[src/rtl/onewire_master.sv]
// 1-wire bus master: issues reset/presence, write and read slots timed by a 1 us tick.
// Optional macro ONEWIRE_SYNC_EN adds a 2-flop synchronizer on BUS_IN.
module onewire_master #(
    parameter int TICK_DIV = 29
) (
    input  logic C,
    input  logic CLR,
    input  logic CMD_RESET,
    input  logic CMD_WRITE,
    input  logic CMD_READ,
    input  logic WDATA,
    input  logic BUS_IN,
    output logic BUS_LOW,
    output logic BUSY,
    output logic DONE,
    output logic RDATA,
    output logic PRESENCE
);

    typedef enum logic [1:0] {S_IDLE, S_DRIVE, S_RELEASE} state_e;
    typedef enum logic [1:0] {K_RESET, K_WRITE, K_READ} kind_e;

    localparam logic [7:0] PRESC_LAST   = 8'(TICK_DIV - 1);
    localparam logic [9:0] READ_SAMPLE  = 10'd15;
    localparam logic [9:0] RESET_SAMPLE = 10'd550;

    state_e     state_q, state_d;
    kind_e      kind_q, kind_d;
    logic [7:0] presc_q, presc_d;
    logic [9:0] us_q, us_d;
    logic       wbit_q, wbit_d;
    logic       bus_low_q, bus_low_d;
    logic       done_q, done_d;
    logic       rdata_q, rdata_d;
    logic       presence_q, presence_d;

    logic       tick;
    logic [9:0] us_next;
    logic [9:0] low_time;
    logic [9:0] slot_time;
    logic       bus_s;

`ifdef ONEWIRE_SYNC_EN
    logic [1:0] sync_q;

    // Reset to 1 so an idle (pulled-up) line is seen until real samples arrive.
    always_ff @(posedge C or posedge CLR) begin
        if (CLR) sync_q <= 2'b11;
        else     sync_q <= {sync_q[0], BUS_IN};
    end
    assign bus_s = sync_q[1];
`else
    assign bus_s = BUS_IN;
`endif

    assign tick    = (presc_q == PRESC_LAST);
    assign us_next = us_q + 10'd1;

    always_comb begin
        low_time  = 10'd6;
        slot_time = 10'd70;
        case (kind_q)
            K_RESET: begin
                low_time  = 10'd480;
                slot_time = 10'd960;
            end
            K_WRITE: low_time = wbit_q ? 10'd6 : 10'd60;
            default: low_time = 10'd6;
        endcase
    end

    // NOTE: every variable gets a default first so no path leaves one unassigned (no latch).
    always_comb begin
        state_d    = state_q;
        kind_d     = kind_q;
        wbit_d     = wbit_q;
        presc_d    = 8'd0;
        us_d       = 10'd0;
        done_d     = 1'b0;
        rdata_d    = rdata_q;
        presence_d = presence_q;

        case (state_q)
            S_IDLE: begin
                if (CMD_RESET) begin
                    kind_d  = K_RESET;
                    state_d = S_DRIVE;
                end else if (CMD_WRITE) begin
                    kind_d  = K_WRITE;
                    wbit_d  = WDATA;
                    state_d = S_DRIVE;
                end else if (CMD_READ) begin
                    kind_d  = K_READ;
                    state_d = S_DRIVE;
                end
            end
            default: begin
                presc_d = tick ? 8'd0 : presc_q + 8'd1;
                us_d    = tick ? us_next : us_q;
                if (tick) begin
                    if (kind_q == K_READ && us_next == READ_SAMPLE)
                        rdata_d = bus_s;
                    if (kind_q == K_RESET && us_next == RESET_SAMPLE)
                        presence_d = ~bus_s;
                    if (state_q == S_DRIVE && us_next == low_time)
                        state_d = S_RELEASE;
                    if (state_q == S_RELEASE && us_next == slot_time) begin
                        state_d = S_IDLE;
                        done_d  = 1'b1;
                    end
                end
            end
        endcase

        bus_low_d = (state_d == S_DRIVE);
    end

    // NOTE: sequential state uses non-blocking assignments so all registers update together.
    always_ff @(posedge C or posedge CLR) begin
        if (CLR) begin
            state_q    <= S_IDLE;
            kind_q     <= K_RESET;
            wbit_q     <= 1'b0;
            presc_q    <= 8'd0;
            us_q       <= 10'd0;
            bus_low_q  <= 1'b0;
            done_q     <= 1'b0;
            rdata_q    <= 1'b0;
            presence_q <= 1'b0;
        end else begin
            state_q    <= state_d;
            kind_q     <= kind_d;
            wbit_q     <= wbit_d;
            presc_q    <= presc_d;
            us_q       <= us_d;
            bus_low_q  <= bus_low_d;
            done_q     <= done_d;
            rdata_q    <= rdata_d;
            presence_q <= presence_d;
        end
    end

    assign BUS_LOW  = bus_low_q;
    assign BUSY     = (state_q != S_IDLE);
    assign DONE     = done_q;
    assign RDATA    = rdata_q;
    assign PRESENCE = presence_q;

endmodule

[config.mk]
export PLATFORM = ihp-sg13g2
export DESIGN_NAME = onewire_master
export DESIGN_NICKNAME = d
export VERILOG_FILES = /design/src/rtl/onewire_master.sv
export SDC_FILE = /design/constraint.sdc
export NUM_CORES = 1
export LEC_CHECK = 0
export ABC_AREA = 0
export BUFFER_PORTS_ARGS = -buffer_cell sg13g2_buf_2
export CAP_MARGIN = 15
export CORE_MARGIN = 22
export CORE_UTILIZATION = 50
export DETAILED_ROUTE_END_ITERATION = 10
export GPL_TIMING_DRIVEN = 0
export PLACE_DENSITY = 0.71
export REMOVE_ABC_BUFFERS = 1
export SYNTH_ARGS = -nofsm -noshare
export SYNTH_HDL_FRONTEND = slang
export SYNTH_SLANG_ARGS = --single-unit
[constraint.sdc]
create_clock -name C -period 2.05 [get_ports C]
set_input_delay 0.205 -clock C [delete_from_list [all_inputs] [get_ports C]]
set_output_delay 0.205 -clock C [all_outputs]
set_load 0.02 [all_outputs]
==> results.md, run 1 <==
- Setup WS post-layout: 0.265 ns
- Grt ovf: 0
- Worst reg2reg path endpoint: state_q[0]$_DFF_PP0_
- Leakage Power: 179 nW
- Post-layout nets: 220
- Crit path top cell by count: nand3_1
- WP depth: 7
- Post-place setup slack: 0.283 ns
- Max-fanout violation count: 0
- Cell Area, Synth: 0.00304 mm²
- Share of cells above drive strength 1: 9.43%
- Pin count of the biggest net entering global routing: 9
- Hold WS: 0.184 ns
- Yosys top cell by area: dfrbpq_1
- First-pass GRT wire length: 8140 µm
- Die W: 122 µm
- Io pins: 12
- CP Max Fanout: 8
- N_diodes: 0
- Root Buffer: buf_4
- Worst vdd ir: 2.91 mV
- Crit-path cells: buf_1 > nand3_1 > nor3_2 > mux2_1 > a22oi_1 > nand3_1 > a21o_1
- Number of remaining DRC errors: 0
- #FFs+latches synth: 27
- Crit path capture type: flip-flop
- Setup Fix Bufs, Post-CTS: 0
- Top-area cell type share of the netlist area: 43.5%
- Die height: 122 µm
- Cell variety after synth: 30
- Max Cap Violations: 0
- FF-to-FF setup slack: 0.27 ns
- WP data arrival: 1.88 ns
- RSZ-0062 raised after global routing: false
- Initial antenna violation count: 0
- DR vias/cell: 6.66
- GRT Total Usage: 5.01%
- DP Wirelength: 3810 µm
- Cell count after synthesis: 190
- WP data required: 2.14 ns
- Worst-Margin Slew: 0.351 ns
- Post-CTS Hold Fix Bufs: 0
- CP Launch Point: us_q[1]$_DFFE_PP0P_
- WP buf/inv: 1
- Tap Cells: 0
- Post-cts gate resize count: 0
- Max Fclk: 560 MHz
- R2r worst-path depth: 7
- Clock skew: 0.00585 ns
- Setup violators final: 0
- Switching Fraction: 20.3%
- H-tree levels: 2
- TNS Setup: 0 ns
- Final ANT Viol Nets: 0
- Synthesis-to-finish area growth: 5.19%
- TritonCTS clock tree: done
- R2R Path Start: us_q[1]$_DFFE_PP0P_
- Routability cong.: 0.501
- Synth warn: 1
- Post-layout util: 54.4%
- Tot Pwr: 1.21 mW
- CTS Buffer Depth: 2
- Sequential fraction of the synthesis area: 43.5%
- Fin crit share: 87.1%
- Total clock sinks: 27
- Final Max Tran Viols: 0
- Die ar.: 0.0149 mm²
- Top post-synthesis cells by area: dfrbpq_1, xnor2_1, nor2_1
- Slowest stage delay, CP: 0.35 ns
- Cell Int Power: 0.966 mW
- Core ar.: 0.00588 mm²
- Rows: 20
- Critical-path top delay cell: nand3_1
- Kind of critical path: reg2reg
- DRT iter0 DRCs: 55
- Port Buffers: 11
- Skew-Pair Late Insertion Delay: 0.20 ns
- P_sw: 0.246 mW
- Power share of the combinational group: 13.3%
- Pwr/cell area: 379 mW/mm²
- Starting Density: 51.7%
- Sequential power share: 69.7%
- Final hold vios: 0
- WL/cell: 23.4 µm
- Status: complete, no violations
- Routed wire length: 4970 µm
- Clock network fraction of design power: 17.0%
- Family with the most delay on the worst path: simple AND/OR/NAND/NOR gates
- Drt pass-1 iters: 4
- Avg Cell Area, Syn: 16.0 µm²
- Via Count: 1,412
- Vias in the first global route: 1,406
- Fin crit period: 1.78 ns
- CTS clk-pin slew, worst paths: 0.05 ns
- Worst Setup EP: state_q[0]$_DFF_PP0_
- Slew margin rel.: 86.0%
- Worst Setup Start Kind: flip-flop
- Type of the worst min-delay path: in2reg
- Cts bufs inserted: 5
-- sequential cells by signal, indices dropped and copies added, names as in the netlist, 2 cells and up --
register  flops
kind_q        2
presc_q       8
state_q       2
us_q         10
-- power by group through the flow --
stage          Combinational, mW  Clock (mW)  Sequential (mW)
2_1_floorplan              0.115           0            0.850
3_3_place_gp               0.140           0            0.861
3_5_place_dp               0.159           0            0.856
4_1_cts                    0.161       0.214            0.845
5_1_grt                    0.180       0.229            0.854
6_report                   0.161       0.206            0.845
-- through the flow --
stage | instances | instance area (µm²)
5_1_grt | 212 | 3200
4_1_cts | 212 | 3200
2_1_floorplan | 182 | 2930
3_5_place_dp | 206 | 3120
6_report | 212 | 3200
3_3_place_gp | 193 | 3030
-- synth_stat cells --
cell type / count
a21o_1: 1
a21oi_1: 3
a221oi_1: 3
a22oi_1: 3
and2_1: 1
and3_1: 1
and4_1: 3
buf_1: 4
buf_4: 1
buf_8: 3
dfrbpq_1: 27
inv_1: 12
mux2_1: 6
nand2_1: 11
nand2b_1: 3
nand3_1: 13
nand3b_1: 3
nand4_1: 5
nor2_1: 29
nor2b_1: 1
nor3_1: 5
nor3_2: 2
nor4_1: 7
nor4_2: 1
o21ai_1: 8
or2_1: 5
or2_2: 1
or4_1: 1
xnor2_1: 15
xor2_1: 12
-- area by class of cell --
| cell class | instances | area [µm²] |
|---|---|---|
| fill | 334 | 2680 |
| multi-input combinational | 143 | 1540 |
| sequential | 27 | 1320 |
| timing repair buffer | 24 | 194 |
| clock buffer | 5 | 72.6 |
| inverter | 12 | 65.3 |
| clock inverter | 1 | 5.44 |
-- cells by family (layout without fill, tap and decap cells) --
logic type	Yosys count	after routing	share of synthesized area, %
AND/OR/NAND/NOR	92	92	27.9
multiplexers	6	6	3.58
buffers and inverters	20	42	5.91
flip-flops	27	27	43.5
XOR/XNOR	27	27	12.9
AO/OA/AOI/OAI	18	18	6.20
-- how the worst min path moves through the flow --
stage	from	endpoint	slack, ns	cells past startpoint
after floorplan	state_q[1]$_DFF_PP0_	BUS_LOW$_DFF_PP0_	0.26	1
after global placement	state_q[1]$_DFF_PP0_	BUS_LOW$_DFF_PP0_	0.28	1
after detailed placement	state_q[1]$_DFF_PP0_	BUS_LOW$_DFF_PP0_	0.29	1
after CTS	CMD_READ	kind_q[1]$_DFFE_PP0P_	0.18	3
after global routing	CMD_READ	kind_q[1]$_DFFE_PP0P_	0.18	3
final	CMD_READ	kind_q[1]$_DFFE_PP0P_	0.18	3
-- layout by cell type, fill, tap and decap left out, drive strengths merged --
master and instances:
or4 1, and3 1, a21o 1, nand3 13
nor4 8, o21ai 8, nand4 5, a221oi 3
nor2 29, and4 3, buf 29, a22oi 3
xor2 12, mux2 6, a21oi 3, nor3 7
nand3b 3, dfrbpq 27, and2 1, nand2b 3
xnor2 15, nor2b 1, nand2 11, inv 13
or2 6
-- tightest hold or removal path, delay by kind of cell --
kind / cells / cell delay, ns
compound gates: 1 / 0.05
buf+inv: 1 / 0.07
simple gates: 1 / 0.03
-- metal layers --
| layer | GRT usage, % | wire length (µm) | vias to the layer above |
|---|---|---|---|
| Metal2 | 12.5 | 2400 | 634 |
| Metal4 | 0.397 | 303 | 0 |
| Metal5 | 0 | 0 | - |
| Metal3 | 7.77 | 2260 | 60 |
| Metal1 | - | - | 718 |
No activity file was read; power rests on OpenSTA's default activity.
==> run 2, diff against run 1 <==
--- a/config.mk
+++ b/config.mk
@@ -8,6 +8,7 @@
 export ABC_AREA = 0
 export BUFFER_PORTS_ARGS = -buffer_cell sg13g2_buf_2
 export CAP_MARGIN = 15
+export CORE_ASPECT_RATIO = 1.4
 export CORE_MARGIN = 22
 export CORE_UTILIZATION = 50
 export DETAILED_ROUTE_END_ITERATION = 10
==> run 2 against run 1 <==
Against the previous run: worst setup slack worse by 0.021 ns; critical path depth stayed put; largest power group unchanged; sequential share of layout area is 0.094 points lower; power is 0.22% higher; via count is 1.5% lower; die area is 0.66% higher; clock skew is 0.0026 ns lower; design area is 0.23% higher; clock power is 3% lower; utilization is 0.67 points lower; critical path type unchanged.
==> results.md, run 2 (synthesis gave the netlist of run 1 again) <==
- Fin crit period: 1.81 ns
- Post-layout util: 53.7%
- Die W: 110 µm
- WL/cell: 24.9 µm
- N_diodes: 0
- Die ar.: 0.0150 mm²
- Pin count of the biggest net entering global routing: 9
- Largest register by flop count: us_q
- Fillers: 347
- Final ANT Viol Nets: 0
- WP buf/inv: 1
- Starting Density: 51.0%
- Leakage Power: 184 nW
- Rows: 24
- Routability cong.: 0.503
- FF-to-FF setup slack: 0.24 ns
- Crit path capture type: flip-flop
- DRT iter0 DRCs: 81
- Core ar.: 0.00597 mm²
- Via Count: 1,391
- Setup Fix Bufs, Post-CTS: 0
- Crit path top cell by count: nand3_1
- Worst Setup Start Kind: flip-flop
- Critical-path top delay cell: nand3_1
- R2R Path Start: us_q[1]$_DFFE_PP0P_
- Routed wire length: 5310 µm
- Post-cts gate resize count: 0
- Tap Cells: 0
- Clock skew: 0.00326 ns
- Status: complete, no violations
- Top Registers: us_q x10, presc_q x8
- DR vias/cell: 6.53
- Cts bufs inserted: 5
- Type of the worst min-delay path: in2reg
- H-tree levels: 2
- DP Wirelength: 4270 µm
- First-pass GRT wire length: 8450 µm
- CP Max Fanout: 8
- Worst-Margin Slew: 0.335 ns
- RSZ-0062 raised after global routing: false
- TritonCTS clock tree: done
- Worst reg2reg path endpoint: state_q[0]$_DFF_PP0_
- Commonest non-fill, non-tap cells in the layout: nor2_1, dfrbpq_1, xnor2_1
- Final hold vios: 0
- Pwr/cell area: 379 mW/mm²
- Final Max Tran Viols: 0
- Kind of critical path: reg2reg
- Share of cells above drive strength 1: 9.39%
- Max Fclk: 554 MHz
- Initial antenna violation count: 0
- Vias in the first global route: 1,359
- TNS Setup: 0 ns
- WP data required: 2.14 ns
- Max-fanout violation count: 0
- Worst hold stages: 2
- Die height: 136 µm
- Worst vdd ir: 3.99 mV
- Tot Pwr: 1.21 mW
- CTS Buffer Depth: 2
- Crit-path cells: buf_1 > nand3_1 > nor3_2 > mux2_1 > a22oi_1 > nand3_1 > a21o_1
- Synthesis-to-finish area growth: 5.43%
- Slew margin rel.: 86.6%
- Hold_sp: WDATA
- Setup violators final: 0
- Number of flip-flops in the largest register: 10
- Total clock sinks: 27
- End of the worst hold path: wbit_q$_DFFE_PP0P_
- Drt pass-1 iters: 4
- Family with the most delay on the worst path: simple AND/OR/NAND/NOR gates
- R2r worst-path depth: 7
- Slowest stage delay, CP: 0.34 ns
- Post-layout nets: 221
- WP data arrival: 1.89 ns
- Root Buffer: buf_4
- GRT Total Usage: 5.26%
- Post-CTS Hold Fix Bufs: 0
- Io pins: 12
- Number of remaining DRC errors: 0
- Max Cap Violations: 0
- CTS clk-pin slew, worst paths: 0.05 ns
- Most common cell after layout, fill and taps aside: nor2_1
- Fin crit share: 88.1%
- Grt ovf: 0
- Skew-Pair Late Insertion Delay: 0.20 ns
- Port Buffers: 11
==> run 2: cell count changes in the layout (fill, tap and decap cells not counted), sizes merged <==
cell,change
buf,+1
==> run 2: cell type report <==
class                      instances  area, µm²  share of cell area, %
multi-input combinational        143       1540                   48.0
sequential                        27       1320                   41.3
timing repair buffer              25        201                   6.28
clock buffer                       5       72.6                   2.26
inverter                          12       65.3                   2.04
clock inverter                     1       5.44                  0.170
==> run 2: how the worst max path moves through the flow <==
stage,from,endpoint,slack (ns),cells after the start
after floorplan,us_q[1]$_DFFE_PP0P_,state_q[0]$_DFF_PP0_,0.64,6
after global placement,us_q[1]$_DFFE_PP0P_,state_q[0]$_DFF_PP0_,0.39,6
after detailed placement,us_q[1]$_DFFE_PP0P_,state_q[0]$_DFF_PP0_,0.21,7
after CTS,us_q[1]$_DFFE_PP0P_,state_q[0]$_DFF_PP0_,0.21,7
after global routing,us_q[1]$_DFFE_PP0P_,state_q[0]$_DFF_PP0_,0.07,7
final,us_q[1]$_DFFE_PP0P_,state_q[0]$_DFF_PP0_,0.24,7
==> run 2: through the flow <==
stage | setup WS [ns] | hold WS, ns | instance area, µm² | cells
2_1_floorplan | 0.641 | 0.257 | 2930 | 182
3_3_place_gp | 0.392 | 0.274 | 3030 | 193
3_5_place_dp | 0.215 | 0.277 | 3130 | 207
4_1_cts | 0.205 | 0.193 | 3210 | 213
5_1_grt | 0.0668 | 0.182 | 3210 | 213
6_report | 0.244 | 0.197 | 3210 | 213
==> run 2: report_power, final <==
group          switching [mW]  internal (mW)
sequential             0.0496          0.801
combinational          0.0908         0.0745
clock                   0.108         0.0916
total                   0.248          0.967
==> run 2: routing by layer <==
metal	vias up	wire length, µm	part of all wire, %	global-route usage (%)
Metal3	57	1880	35	6.48
Metal1	721	-	-	-
Metal4	0	349	6.6	0.338
Metal5	-	0	0	0
Metal2	613	3080	58	15.8
==> run 3, diff against run 2 <==
--- a/config.mk
+++ b/config.mk
@@ -6,11 +6,12 @@
 export NUM_CORES = 1
 export LEC_CHECK = 0
 export ABC_AREA = 0
-export BUFFER_PORTS_ARGS = -buffer_cell sg13g2_buf_2
+export BUFFER_PORTS_ARGS = -buffer_cell sg13g2_buf_4
 export CAP_MARGIN = 15
 export CORE_ASPECT_RATIO = 1.4
 export CORE_MARGIN = 22
 export CORE_UTILIZATION = 50
+export CTS_BUF_LIST = sg13g2_buf_8
 export DETAILED_ROUTE_END_ITERATION = 10
 export GPL_TIMING_DRIVEN = 0
 export PLACE_DENSITY = 0.71
==> run 3 against run 2 <==
Against the previous run: non-clock buffer count stayed put; clock power is 52% higher; clock skew is 0.0020 ns lower; worst setup slack worse by 0.033 ns; utilization is 1.8 points higher; combinational power hardly changed; clock-buffer cell count stayed put; largest power group unchanged; first-iteration DRC count is 46% higher; register-to-register slack worse by 0.03 ns.
==> results.md, run 3 (synthesis gave the netlist of run 1 again) <==
- Routed wire length: 5250 µm
- Core ar.: 0.00597 mm²
- Tap Cells: 0
- Worst reg2reg path endpoint: state_q[1]$_DFF_PP0_
- Number of remaining DRC errors: 0
- Share of cells above drive strength 1: 9.39%
- Setup Fix Bufs, Post-CTS: 0
- Total clock sinks: 27
- Commonest non-fill, non-tap cells in the layout: nor2_1, dfrbpq_1, xnor2_1
- Skew-Pair Late Insertion Delay: 0.14 ns
- Pin count of the biggest net entering global routing: 9
- Routed wl Metal3: 1930 µm
- Crit path capture type: flip-flop
- Synthesis-to-finish area growth: 8.89%
- Pwr/cell area: 399 mW/mm²
- FF-to-FF setup slack: 0.21 ns
- TNS Setup: 0 ns
- Final hold vios: 0
- Starting Density: 51.0%
- Fillers: 328
- Die ar.: 0.0150 mm²
- DRT iter0 DRCs: 118
- Hold_sp: WDATA
- Slew margin rel.: 86.1%
- First-pass GRT wire length: 8530 µm
- Via Count: 1,392
- WP buf/inv: 1
- DR vias/cell: 6.54
- Die W: 110 µm
- Port Buffers: 11
- Kind of critical path: reg2reg
- Grt ovf: 0
- Critical-path top delay cell: nand3_1
- Type of the worst min-delay path: in2reg
- Family with the most delay on the worst path: simple AND/OR/NAND/NOR gates
- FF/Latch Area: 0.00132 mm²
- CTS clk-pin slew, worst paths: 0.03 ns
- Most common cell after layout, fill and taps aside: nor2_1
- Post-layout nets: 221
- TritonCTS clock tree: done
- R2R Path Start: us_q[1]$_DFFE_PP0P_
- CP Max Fanout: 8
- Routability cong.: 0.503
- RSZ-0062 raised after global routing: false
- Max Fclk: 544 MHz
- Final ANT Viol Nets: 0
- WP data required: 2.06 ns
- Max-fanout violation count: 0
- Max Cap Violations: 0
- Status: complete, no violations
- Drt pass-1 iters: 4
- N_diodes: 0
- DP Wirelength: 4170 µm
- Io pins: 12
- CTS Buffer Depth: 2
- Fin crit period: 1.84 ns
- WP data arrival: 1.85 ns
- Initial antenna violation count: 0
- Rows: 24
- R2r worst-path depth: 7
- Post-cts gate resize count: 0
- Multi-input logic area: 0.00154 mm²
- Metal4 WL post-DR: 258 µm
- Worst hold stages: 2
- Leakage Power: 183 nW
- GRT Total Usage: 5.20%
- Final Max Tran Viols: 0
- Setup violators final: 0
- Crit path top cell by count: nand3_1
- Die height: 136 µm
- End of the worst hold path: wbit_q$_DFFE_PP0P_
- Root Buffer: buf_8
- Fin crit share: 89.7%
- Post-CTS Hold Fix Bufs: 0
- Tot Pwr: 1.32 mW
- Worst vdd ir: 2.85 mV
- Clock skew: 0.00128 ns
- Number of flip-flops in the largest register: 10
- Top Registers: us_q x10, presc_q x8
- Worst Setup Start Kind: flip-flop
- WL/cell: 24.6 µm
- Vias in the first global route: 1,320
- Wl on Metal2: 3060 µm
- H-tree levels: 2
- Crit-path cells: buf_1 > nand3_1 > nor3_2 > mux2_1 > a22oi_1 > nand3_1 > a21oi_1
- Slowest stage delay, CP: 0.35 ns
- Largest register by flop count: us_q
- Cts bufs inserted: 5
- Worst-Margin Slew: 0.347 ns
## run 3: changes by cell type in the layout (fill, tap and decap cells not counted)
cell / delta
buf_8: +5
buf_4: +6
buf_2: -11
## run 3: metal layers
metal   part of all wire (%)  global-route usage (%)
Metal4                   4.9                       0
Metal3                    37                    6.65
Metal2                    58                    15.6
Metal5                     0                       0
## run 3: worst max-delay path by stage
stage                        startpoint              endpoint  slack [ns]  depth (start not counted)
finish              us_q[1]$_DFFE_PP0P_  state_q[1]$_DFF_PP0_        0.21                          7
global placement    us_q[1]$_DFFE_PP0P_  state_q[0]$_DFF_PP0_        0.39                          6
CTS                 us_q[1]$_DFFE_PP0P_  state_q[1]$_DFF_PP0_        0.22                          7
detailed placement  us_q[1]$_DFFE_PP0P_  state_q[0]$_DFF_PP0_        0.25                          7
floorplan           us_q[1]$_DFFE_PP0P_  state_q[0]$_DFF_PP0_        0.64                          6
global route        us_q[1]$_DFFE_PP0P_  state_q[1]$_DFF_PP0_        0.09                          7
## run 3: layout make-up
cell class	instances	share of cell area (%)
Clock buffer	5	3.56
Clock inverter	1	0.164
Inverter	12	1.97
Timing Repair Buffer	25	7.89
Sequential cell	27	39.9
Multi-Input combinational cell	143	46.5
## run 3: where the power goes
group          switching, mW  internal [mW]
clock                  0.121          0.182
sequential            0.0494          0.804
combinational         0.0883         0.0782
total                  0.258           1.06
## run 3: per-stage QoR
stage,cells,utilization [%],worst slack (ns),cell area (µm²),hold slack (ns)
global route,213,55.5,0.0898,3310,0.251
CTS,213,55.5,0.225,3310,0.245
finish,213,55.5,0.212,3310,0.253
global placement,193,51.7,0.390,3090,0.273
detailed placement,207,53.4,0.254,3190,0.295
floorplan,182,-,0.641,2930,0.257
